**src/rtl/alu_issue_queue.sv**
```systemverilog
// Issue queue in front of the cv32e40p ALU: buffers requests in a FIFO, drives the
// head entry onto the ALU pins, and returns each result through a response register.
module alu_issue_queue #(
  parameter int DEPTH     = 4,
  parameter int OP_WIDTH  = 7,
  parameter int TAG_WIDTH = 4
) (
  input  logic                       clk,
  input  logic                       rst_n,
  input  logic                       req_valid_i,
  output logic                       req_ready_o,
  input  logic [OP_WIDTH-1:0]        req_op_i,
  input  logic [31:0]                req_a_i,
  input  logic [31:0]                req_b_i,
  input  logic [31:0]                req_c_i,
  input  logic [1:0]                 req_vec_mode_i,
  input  logic [TAG_WIDTH-1:0]       req_tag_i,
  output logic                       alu_enable_o,
  output logic [OP_WIDTH-1:0]        alu_operator_o,
  output logic [31:0]                alu_operand_a_o,
  output logic [31:0]                alu_operand_b_o,
  output logic [31:0]                alu_operand_c_o,
  output logic [1:0]                 alu_vector_mode_o,
  output logic                       alu_ex_ready_o,
  input  logic [31:0]                alu_result_i,
  input  logic                       alu_cmp_i,
  input  logic                       alu_ready_i,
  output logic                       rsp_valid_o,
  input  logic                       rsp_ready_i,
  output logic [31:0]                rsp_result_o,
  output logic                       rsp_cmp_o,
  output logic [TAG_WIDTH-1:0]       rsp_tag_o,
  output logic [$clog2(DEPTH+1)-1:0] count_o,
  output logic                       busy_o
);

  localparam int CW = $clog2(DEPTH + 1);
  localparam int PW = $clog2(DEPTH);

  typedef struct packed {
    logic [OP_WIDTH-1:0]  op;
    logic [31:0]          a;
    logic [31:0]          b;
    logic [31:0]          c;
    logic [1:0]           vec;
    logic [TAG_WIDTH-1:0] tag;
  } entry_t;

  typedef enum logic [1:0] {
    IDLE     = 2'd0,
    EXEC     = 2'd1,
    DIV_WAIT = 2'd2
  } state_t;

  state_t          state;
  state_t          state_next;
  entry_t          mem [DEPTH];
  entry_t          head;
  logic [PW-1:0]   wr_ptr;
  logic [PW-1:0]   rd_ptr;
  logic [CW-1:0]   count;
  logic [CW-1:0]   count_next;
  logic            active;
  logic            sink_ok;
  logic            push;
  logic            pop;

  assign head       = mem[rd_ptr];
  assign active     = (state != IDLE);
  assign sink_ok    = !rsp_valid_o || rsp_ready_i;
  assign req_ready_o = rst_n && (count != CW'(DEPTH));
  assign push       = req_valid_i && req_ready_o;
  // The head only leaves once the ALU is done and the response register can take it.
  assign pop        = active && alu_ready_i && sink_ok;
  assign count_next = count + CW'(push) - CW'(pop);

  assign count_o = count;
  assign busy_o  = (count != '0) || active;

  assign alu_enable_o      = active;
  assign alu_ex_ready_o    = active && sink_ok;
  assign alu_operator_o    = active ? head.op  : '0;
  assign alu_operand_a_o   = active ? head.a   : '0;
  assign alu_operand_b_o   = active ? head.b   : '0;
  assign alu_operand_c_o   = active ? head.c   : '0;
  assign alu_vector_mode_o = active ? head.vec : '0;

  always_ff @(posedge clk) begin
    if (push) begin
      mem[wr_ptr] <= '{op: req_op_i, a: req_a_i, b: req_b_i, c: req_c_i,
                       vec: req_vec_mode_i, tag: req_tag_i};
    end
  end

  always_ff @(posedge clk) begin
    if (!rst_n) begin
      wr_ptr <= '0;
      rd_ptr <= '0;
      count  <= '0;
      state  <= IDLE;
    end else begin
      if (push) wr_ptr <= wr_ptr + PW'(1);
      if (pop)  rd_ptr <= rd_ptr + PW'(1);
      count <= count_next;
      state <= state_next;
    end
  end

  always_comb begin
    state_next = state;
    unique case (state)
      IDLE: begin
        if (count != '0) state_next = EXEC;
      end
      EXEC: begin
        if (!alu_ready_i)  state_next = DIV_WAIT;
        else if (sink_ok)  state_next = (count_next != '0) ? EXEC : IDLE;
      end
      DIV_WAIT: begin
        if (alu_ready_i && sink_ok) state_next = (count_next != '0) ? EXEC : IDLE;
      end
      default: state_next = IDLE;
    endcase
  end

  // A capture in the same cycle as a consume keeps valid high with the new data.
  always_ff @(posedge clk) begin
    if (!rst_n) begin
      rsp_valid_o  <= 1'b0;
      rsp_result_o <= '0;
      rsp_cmp_o    <= 1'b0;
      rsp_tag_o    <= '0;
    end else if (pop) begin
      rsp_valid_o  <= 1'b1;
      rsp_result_o <= alu_result_i;
      rsp_cmp_o    <= alu_cmp_i;
      rsp_tag_o    <= head.tag;
    end else if (rsp_ready_i) begin
      rsp_valid_o  <= 1'b0;
    end
  end

endmodule
```
**config.mk**
```make
export PLATFORM = asap7
export DESIGN_NAME = alu_issue_queue
export DESIGN_NICKNAME = d
export VERILOG_FILES = /design/src/rtl/alu_issue_queue.sv
export SDC_FILE = /design/constraint.sdc
export NUM_CORES = 1
export LEC_CHECK = 0
export BUFFER_PORTS_ARGS = -buffer_cell BUFx2_ASAP7_75t_R
export CELL_PAD_IN_SITES_DETAIL_PLACEMENT = 1
export CELL_PAD_IN_SITES_GLOBAL_PLACEMENT = 1
export CORE_MARGIN = 2
export CORE_UTILIZATION = 45
export CORNER = TC
export DETAILED_ROUTE_END_ITERATION = 10
export GPL_ROUTABILITY_DRIVEN = 0
export HOLD_SLACK_MARGIN = 12.0
export PLACE_DENSITY = 0.76
export SYNTH_ARGS = -nofsm -noshare
export SYNTH_HDL_FRONTEND = slang
export SYNTH_SLANG_ARGS = --single-unit
export TNS_END_PERCENT = 30
```
**constraint.sdc**
```tcl
# times in ps, capacitances in fF
create_clock -name clk -period 500 [get_ports clk]
set_clock_uncertainty 20 [all_clocks]
set_input_delay 100 -clock clk [delete_from_list [all_inputs] [get_ports clk]]
set_output_delay 100 -clock clk [all_outputs]
set_load 1 [all_outputs]
```
# After elaboration in Yosys (flattened, before gate mapping)
# Memory sizes are Yosys's and may differ from the RTL's. A register that Yosys moved wholly into a read port is not among the register bits.
# Cells that the tools add are included.
[word_totals]
regBits = 47
mem_bits_rw = 436
in_bits = 147
out_inout_bits = 150
word_cells = 51
n_memories = 1
[memory_table]
columns = ["memory", "depth", "word_bits", "read_ports", "rd_ports_with_merged_regs", "wr", "line", "source"]
rows = [
  ["mem", 4, 109, 1, 1, 1, "57", "entry_t mem [DEPTH];"],
]
[classes]
add_sub_neg = 4
n_eq_ne = 6
n_mux = 17
reduce_logical = 15
[op_table]
columns = ["cell", "count"]
rows = [
  ["32-bit two-way mux", 3],
  ["2-bit two-way mux", 7],
  ["7-bit two-way mux", 1],
  ["1-bit logical AND", 6],
  ["3-bit != test, second input constant", 2],
  ["2-bit case mux with 3 select lines", 1],
  ["3-bit nonzero test", 2],
  ["1-bit two-way mux", 5],
  ["2-bit by 1-bit adder with 2-bit output, second input constant", 2],
  ["2-bit != test, second input constant", 2],
  ["2-bit nonzero test", 2],
  ["3-bit by 1-bit adder with 3-bit output", 1],
  ["3-bit AND reduction", 1],
  ["3-bit by 1-bit subtractor with 3-bit output", 1],
  ["2-bit by 1-bit == test with 1-bit output, second input constant", 1],
  ["2-bit == test, second input constant", 1],
  ["2-bit zero test", 1],
  ["1-bit logical OR", 2],
  ["1-bit zero test", 1],
]

# Logic depth before layout (Yosys ltp)
# Gate-level depths: netlist (run 1).
[logic_depth]
depth_word = 10
ltp_mapped = 10
ltp_nobuf = 9

# Worst setup path before layout (run 1)
# No wires, ideal clock.
[synth_timing]
path_type = "input to register"
start = "input rsp_ready_i"
end = "register state[0]"
setup_ps = 5.7
arrival_time_ps = 387.5
t_required_ps = 474.3
slack_ps = 86.9
stages = 10
path_buffers = 1
path_cell_list = "OA21x2 > BUFx2 > NAND2x1 > XOR2x2 > OR2x2 > FAx1 > XNOR2x2 > XNOR2x2 > OR4x1 > OA21x2"
[synth_between]
elab_chain_len = 8
word_cells_on_any_way = 13
classes_between = "add/sub (1); eq/ne (2); mux (5); reduce/logical (5)"
[synth_rtl]
columns = ["element", "line", "source"]
rows = [
  ["start: declaration", "29", "input logic rsp_ready_i,"],
  ["1-bit logical OR (*)", "70", "assign sink_ok = !rsp_valid_o || rsp_ready_i;"],
  ["1-bit logical AND", "74", "assign pop = active && alu_ready_i && sink_ok;"],
  ["3-bit by 1-bit subtractor with 3-bit output", "75", "assign count_next = count + CW'(push) - CW'(pop);"],
  ["3-bit nonzero test", "117, 120", ""],
  ["1-bit two-way mux", "117, 120", ""],
  ["2-bit two-way mux", "117", "else if (sink_ok) state_next = (count_next != '0) ? EXEC : IDLE;"],
  ["2-bit two-way mux", "116", "if (!alu_ready_i) state_next = DIV_WAIT;"],
  ["2-bit case mux with 3 select lines", "111", "unique case (state)"],
  ["end signal: assignment", "105", "state <= state_next;"],
  ["end: declaration", "55", "state_t state;"],
]
# Every way passes the cells marked *; elsewhere a longest branch is shown, timed or not. The select of a mux whose other input is x is not followed.
# A chain may end at the register's enable or synchronous reset.

==> results of run 1 <==
## metal layers
| metal | vias up | share of wire (%) |
|---|---|---|
| M6 | 0 | 0 |
| M7 | - | 0 |
| M5 | 0 | 4.0 |
| M4 | 226 | 6.7 |
| M2 | 11920 | 40 |
| M1 | 8765 | - |
| M3 | 814 | 49 |
## critical path: cells and delay by family, from the launching register on
family	cells	cell delay, ps
buffers and inverters	2	55
flip-flops	1	73
AO/OA/AOI/OAI	2	107
## registers in the layout, summed over array words and instances, names as in the netlist, named ones only
signal        count
rd_ptr            2
rsp_result_o     32
rsp_valid_o       1
mem             436
count_o           3
state             2
rsp_cmp_o         1
rsp_tag_o         4
wr_ptr            2
## cell type report
type	instances	area, µm²	area share [%]
clock buffers	42	11.01	3.091
repair buffers	499	40.79	11.45
inverters	267	11.72	3.291
multi-input cells	1531	143.8	40.37
well taps	243	7.086	1.989
clock inverters	4	0.2916	0.08187
flip-flops and latches	485	141.5	39.72
## cell families (layout without fill, tap and decap cells)
group / count (synthesis) / in the layout / synth area share (%)
buffers and inverters: 464 / 812 / 9.510
xor gates and xnor gates: 6 / 6 / 0.3053
adders and majority gates: 1 / 1 / 0.06476
and+or+nand+nor: 685 / 685 / 19.06
AOI/OAI and AO/OA: 839 / 839 / 26.19
DFF: 485 / 485 / 44.87
## Yosys cell counts (all sizes together)
library cell  count
OR2               2
AND2              5
DFFHQN          485
INV             267
NAND2           223
BUF             197
NOR2            438
XOR2              2
OR3               7
FA                1
XNOR2             4
AND3              7
OA21            112
AO21            469
AND4              1
AOI21             2
OA211           256
OR4               1
NAND3             1
## final timing paths
kind                                             start                    to  slack [ps]  cells after the start
worst min register to register  rd_ptr[0]$_SDFFE_PN0P_              register          46                      2
worst max-delay path                          register   alu_operand_b_o[22]           2                      4
worst min-delay path                       req_b_i[18]  mem[2][56]$_DFFE_PP_          21                      3
worst max register to register   count_o[0]$_SDFF_PN0_  mem[1][46]$_DFFE_PP_          51                      7
## through the flow
stage	setup slack [ps]	util, %	setup TNS (ps)	hold WS, ps	power (W)
floorplan	86.86	-	0	45.02	0.003755
global placement	56.48	48.17	0	47.07	0.004030
detailed placement	55.73	48.17	0	47.92	0.004072
CTS	6.149	51.34	0	12.08	0.004936
global route	-16.72	51.50	-528.0	13.64	0.005084
finish	2.456	51.50	0	20.89	0.004910
## power by group
group | internal (W) | leakage (nW) | switching (W)
Clock | 0.000463 | 17.3 | 0.000394
Sequential | 0.00195 | 109 | 0.000336
Combinational | 0.00103 | 187 | 0.000734
Total | 0.00345 | 314 | 0.00146
## timing repair
item                                   4_1_cts  5_1_grt
hold buffers                               143        1
resized for setup                            1        4
setup buffers                                2        0
setup endpoints to repair                   56       57
pin swaps                                    0       20
endpoints found under the hold margin      470        1
==> out/metrics.cfg, run 1 <==
[outcome]
status = complete, but fails checks
violations = max-slew violations

[worst_hold_path]
worst_hold_path_type = in -> reg

[synth]
synthesis.area_um2 = 315.2
syn_area_per_cell_um2 = 0.1271
ys_ff_latch = 485
synth.net_count = 2628
syn-instance-count = 2480
yosysWarnings = 1
yosys.area.top_type = DFFHQNx1
yosysSeqAreaShare_pct = 44.87
synth_top_area_share_pct = 44.87
synth_top_cells_by_area = DFFHQNx1, AO21x1, NOR2x1
synthDistinctLibCells = 24

[grt]
grt_pass1_wl_mm = 11.09
busiest_layer = M2
grt_pass1_vias = 21350
overflow = 0
grt_util_m2_pct = 19.89
grt_usage_pct = 8.897
grt_max_degree = 142
gr-usage-m3_pct = 18.89
grt_util_m4_pct = 2.141

[critical_path]
cp-end-kind = primary output
start_kind = register
worstPathRequired_ps = 380
worst_path_max_delay_cell = OA211x2
cp_max_fo = 109
crit_type = reg -> out
worst_path_largest_cell_delay_ps = 79
worstPathArrival_ps = 378
path_cells = BUFx12f > OA211x2 > OA21x2 > BUFx2

[finish]
fin_nets = 2959
syn_to_final_growth_pct = 13.00
diodes = 0
n_fill_cell = 4691
layout-drive-gt1-share_pct = 32.89
instances_no_fill = 3071
final_cell_mix = DFFHQNx1, AO21x1, BUFx2
layout_commonest_cell = DFFHQNx1
final_cell_area_um2 = 356.2

[cts]
clkTransAtPathRegs_ps = 21
htree_levels = 1
cts_max_path_buffers = 3
cts_root_buf = BUFx8
cts_sinks = 485
cts_tree = done
cts_buffers = 27
clock_latency_ps = 98

[placement]
dp.cells = 2877
io_buffers = 296
placed_cell_area_um2 = 333.1
detailed_place_hpwl_mm = 4.663

[power_and_ir_drop]
max-vdd-ir-drop_v = 0.007515
p_leak_nw = 313.7
power-per-cell-area_nw_per_um2 = 13790

[timing]
tightest_slew_ps = 320.2
finalHoldViolCount = 0
fin_crit_sh_pct = 99.51
max_freq_ghz = 2.010
report.final.slew_viol_count = 2
fin_crit_ps = 497.5
finalSetupViolations = 0
slew_headroom_pct = -0.05328

[routing]
drt_iter0_markers = 538
wire_per_inst_um = 2.329
vias = 21730
drc = 0
routed_wl_mm = 7.151
dr.pass1.iters = 6
antenna_left = 0
via_per_inst = 7.075
wl_m4_um = 480
wl_m3_mm = 3.520
wl_m2_mm = 2.863

[floorplan]
rows = 97
core-area_um2 = 691.6
die_x_um = 30.47
die_y_um = 30.47
die_area_um2 = 928.2
pin_count = 297
initial_core_util_pct = 45.58

[run]
cap_violations = 0

(Power assumes the default switching activity.)
==> inputs of run 2 (changes only) <==
--- a/config.mk
+++ b/config.mk
@@ -14,7 +14,8 @@
 export DETAILED_ROUTE_END_ITERATION = 10
 export GPL_ROUTABILITY_DRIVEN = 0
 export HOLD_SLACK_MARGIN = 12.0
-export PLACE_DENSITY = 0.76
+export PLACE_DENSITY_LB_ADDON = 0.3
+export SLEW_MARGIN = 20
 export SYNTH_ARGS = -nofsm -noshare
 export SYNTH_HDL_FRONTEND = slang
 export SYNTH_SLANG_ARGS = --single-unit
==> run 2 against run 1 <==
- the run now ends clean
- core utilization down 0.088 points
- flip-flop and latch count did not move
- worst hold slack worse by 1.0 ps
- critical path type unchanged
- critical endpoint is now alu_operand_b_o[19]
- highest routed layer unchanged
==> out/metrics.cfg, run 2 (same netlist as run 1, synthesis figures left out) <==
[cts]
cts_sinks = 485
cts_tree = done
cts_max_path_buffers = 3
cts_buffers = 27
clkTransAtPathRegs_ps = 17
clock_latency_ps = 99
htree_levels = 1
cts_root_buf = BUFx8

[routing]
antenna_left = 0
wire_per_inst_um = 2.310
dr.pass1.iters = 4
drt_iter0_markers = 580
via_per_inst = 7.018
drc = 0
routed_wl_mm = 7.097
vias = 21560

[critical_path]
cp-end-kind = primary output
regToRegSetupSlack_ps = 125
cp_max_fo = 141
rr_endpoint = state[0]$_SDFFE_PN0P_
crit_end = alu_operand_b_o[19]
reg2reg_from = count_o[0]$_SDFF_PN0_
crit_type = reg -> out
startpoint = state[1]$_SDFFE_PN0P_
worstPathRequired_ps = 380
start_kind = register
reg2reg_depth = 9
worstPathArrival_ps = 368

[timing]
worst_slack_ps = 11.54
finalSetupViolations = 0
fin_crit_ps = 488.5
finalHoldViolCount = 0
max_freq_ghz = 2.047
tns_ps = 0
rsz0062_at_grt = no
slew_headroom_pct = 37.51
fin_crit_sh_pct = 97.69
tightest_slew_ps = 200.0
report.final.slew_viol_count = 0

[finish]
diodes = 0
final_cell_mix = DFFHQNx1, AO21x1, BUFx2
postLayoutCoreUtil_pct = 51.41
final_cell_area_um2 = 355.6
layout-drive-gt1-share_pct = 32.91
largest-register = mem
largest_registers = mem: 436 flops, rsp_result_o: 32 flops, rsp_tag_o: 4 flops
instances_no_fill = 3072
syn_to_final_growth_pct = 12.80
layout_commonest_cell = DFFHQNx1
fin_nets = 2958
largest_reg_flops = 436

[placement]
placed_cell_area_um2 = 332.8
dp_slack_ps = 83.01
io_buffers = 296
detailed_place_hpwl_mm = 4.610
dp.cells = 2877

[floorplan]
pin_count = 297
die_area_um2 = 928.2
die_y_um = 30.47
rows = 97
initial_core_util_pct = 45.58
die_x_um = 30.47
core-area_um2 = 691.6

[outcome]
status = finished, final reports clean

[power_and_ir_drop]
power-per-cell-area_nw_per_um2 = 13860
p_leak_nw = 311.3
max-vdd-ir-drop_v = 0.007031

[run]
cap_violations = 0

[grt]
grt_max_degree = 142
grt_usage_pct = 8.831
grt_util_m4_pct = 2.165
busiest_layer = M2
grt_pass1_vias = 21230
grt_util_m2_pct = 19.78
grt_pass1_wl_mm = 11.01
overflow = 0
gr-usage-m3_pct = 18.62

[worst_hold_path]
worst_hold_path_type = in -> reg
hp-start = rsp_ready_i

-- run 2: through the flow --
step / hold WS, ps / power, W
finish: 19.85 / 0.004927
global route: 13.98 / 0.005097
floorplan: 45.02 / 0.003755
CTS: 14.03 / 0.004956
detailed placement: 46.65 / 0.004070
global placement: 46.64 / 0.004028
-- run 2: how the worst min path moves through the flow --
stage	slack, ps	depth (start not counted)	end
final	20	3	rsp_valid_o$_SDFFE_PN0P_
after global routing	14	3	rsp_valid_o$_SDFFE_PN0P_
after CTS	14	3	rsp_valid_o$_SDFFE_PN0P_
after detailed placement	47	2	mem[0][102]$_DFFE_PP_
after global placement	47	2	register
after floorplan	45	2	mem[0][102]$_DFFE_PP_
-- run 2: timing repair --
action / 4_1_cts / 5_1_grt
pin swaps: 0 / 14
endpoints found under the hold margin: 470 / 0
endpoints found under the setup margin: 101 / 71
hold buffers: 143 / 0
gates resized for setup: 0 / 2
setup buffers: 4 / 0
-- run 2: worst max-delay path: stages, from the launching register on --
cell	delay (ps)
DFFHQNx1	67
NAND2x1	36
BUFx24	43
OA21x2	46
BUFx2	22
-- run 2: metal layers --
layer	vias to the layer above	routed length [µm]
M1	8765	-
M2	11770	2820
M3	803	3460
M4	223	530
M5	0	285
M6	0	0
M7	-	0
-- run 2: layout make-up --
type | instances | area, µm²
Sequential cell | 485 | 141.5
Fill cell | 4719 | 336.0
Clock buffer | 46 | 11.56
Inverter | 267 | 11.71
Timing Repair Buffer | 498 | 39.79
Tap cell | 243 | 7.086
Multi-Input combinational cell | 1531 | 143.8
Clock inverter | 2 | 0.1458
-- run 2: power breakdown --
| part | total (W) | switching [W] | internal [W] |
|---|---|---|---|
| registers | 0.00229 | 0.000335 | 0.00195 |
| logic | 0.00176 | 0.000734 | 0.00103 |
| clock network | 0.000878 | 0.000397 | 0.000482 |
==> inputs of run 3 (changes only) <==
--- a/config.mk
+++ b/config.mk
@@ -9,7 +9,7 @@
 export CELL_PAD_IN_SITES_DETAIL_PLACEMENT = 1
 export CELL_PAD_IN_SITES_GLOBAL_PLACEMENT = 1
 export CORE_MARGIN = 2
-export CORE_UTILIZATION = 45
+export CORE_UTILIZATION = 46
 export CORNER = TC
 export DETAILED_ROUTE_END_ITERATION = 10
 export GPL_ROUTABILITY_DRIVEN = 0
==> run 3 against run 2 <==
- fmax fell by 0.55%
- non-clock buffer count shrank 5
- via count grew 1.2%
- critical path depth did not move
- cell area about the same
- core utilization is 1.2 points higher
- die area fell by 1.9%
- combinational power about the same
- wire length fell by 0.66%
- global-route usage rose by 0.19 points
- flip-flop and latch count stayed put
- power down 0.70%
- critical endpoint is now alu_operand_b_o[29]
- largest power group unchanged
==> out/metrics.cfg, run 3 (same netlist as run 1, synthesis figures left out) <==
[timing]
tns_ps = 0
fin_crit_sh_pct = 98.23
report.final.slew_viol_count = 0
hold-worst-slack_ps = 18.30
fin_crit_ps = 491.1
tightest_slew_ps = 217.3
max_freq_ghz = 2.036
finalSetupViolations = 0
worst_slack_ps = 8.862
slew_headroom_pct = 32.09
rsz0062_at_grt = yes
finalHoldViolCount = 0

[placement]
detailed_place_hpwl_mm = 4.539
dp_slack_ps = 61.07
io_buffers = 296

[cts]
clock_latency_ps = 101
cts_max_path_buffers = 3
cts_buffers = 27
cts_root_buf = BUFx8
htree_levels = 1
clkTransAtPathRegs_ps = 21
cts_sinks = 485
cts_tree = done

[power_and_ir_drop]
max-vdd-ir-drop_v = 0.006591
p_leak_nw = 312.9
power-per-cell-area_nw_per_um2 = 13760

[floorplan]
die_x_um = 30.18
die_y_um = 30.18
pin_count = 297
core-area_um2 = 676.0
rows = 96
initial_core_util_pct = 46.62
die_area_um2 = 910.6

[run]
cap_violations = 0

[routing]
drc = 0
antenna_left = 0
via_per_inst = 7.112
dr.pass1.iters = 4
routed_wl_mm = 7.050
drt_iter0_markers = 569
wire_per_inst_um = 2.299
vias = 21810

[finish]
layout_commonest_cell = DFFHQNx1
syn_to_final_growth_pct = 12.80
largest-register = mem
final_cell_mix = DFFHQNx1, AO21x1, BUFx2
diodes = 0
largest_reg_flops = 436
largest_registers = mem: 436 flops, rsp_result_o: 32 flops, rsp_tag_o: 4 flops
fin_nets = 2953
layout-drive-gt1-share_pct = 32.84
postLayoutCoreUtil_pct = 52.59

[outcome]
status = finished, final reports clean

[grt]
grt_pass1_wl_mm = 10.96
grt_max_degree = 142
grt_pass1_vias = 21270
grt_usage_pct = 9.017
overflow = 0

[critical_path]
worstPathArrival_ps = 371
crit_type = reg -> out
start_kind = register
cp_max_fo = 109
cp-end-kind = primary output
worstPathRequired_ps = 380

[worst_hold_path]
worst_hold_path_type = in -> reg

[run 3: cell types whose count changed in the layout (fill, tap and decap cells not counted), sizes merged]
cell | before | now
BUF | 544 | 535
INV | 269 | 275
[run 3: area by class of cell]
cell class | instances | area, µm²
clock buffers | 42 | 10.42
clock inverters | 8 | 0.7582
fillers | 4727 | 320.5
inverters | 267 | 11.71
multi-input cells | 1531 | 143.8
flip-flops and latches | 485 | 141.5
well taps | 241 | 7.028
repair buffers | 493 | 40.36
[run 3: stage by stage]
step           power (W)  instance area, µm²  cells
6_report        0.004893               355.5   3067
5_1_grt         0.005065               355.5   3067
4_1_cts         0.004918               354.6   3065
3_5_place_dp    0.004065               332.5   2868
3_3_place_gp    0.004022               332.5   2868
2_1_floorplan   0.003755               315.2   2480
[run 3: worst max-delay path: stages, from the launching register on]
cell      delay [ps]
DFFHQNx2          66
BUFx8             55
OA211x2           73
OA21x2            27
BUFx2             22
[run 3: layer usage]
| metal | GRT usage (%) | up-vias | routed length (µm) |
|---|---|---|---|
| M4 | 2.409 | 232 | 576 |
| M1 | - | 8757 | - |
| M7 | 0 | - | 0 |
| M3 | 19.10 | 901 | 3477 |
| M2 | 20.15 | 11920 | 2725 |
| M6 | 0 | 0 | 0 |
| M5 | 2.061 | 2 | 270 |
[run 3: report_power, final]
group	leakage, nW	switching, W	total, W	internal [W]
registers	109	0.000334	0.00229	0.00195
clock network	16.9	0.000408	0.000848	0.000440
logic	187	0.000734	0.00176	0.00102
total	313	0.00148	0.00489	0.00342
[run 3: what timing repair did]
action / CTS / global route
hold buffers: 144 / 0
pin swaps: 0 / 26
endpoints found under the setup margin: 102 / 72
resized for setup: 0 / 2
hold endpoints to repair: 471 / 0
setup buffers: 3 / 0
[run 3: worst paths after layout]
kind                           from              endpoint  slack (ps)  depth (start not counted)
max                        register   alu_operand_b_o[29]           9                          4
min                      req_b_i[9]  mem[1][47]$_DFFE_PP_          18                          3
max reg2reg   count_o[0]$_SDFF_PN0_  mem[2][58]$_DFFE_PP_          86                          7
min reg2reg  rd_ptr[0]$_SDFFE_PN0P_              register          47                          2
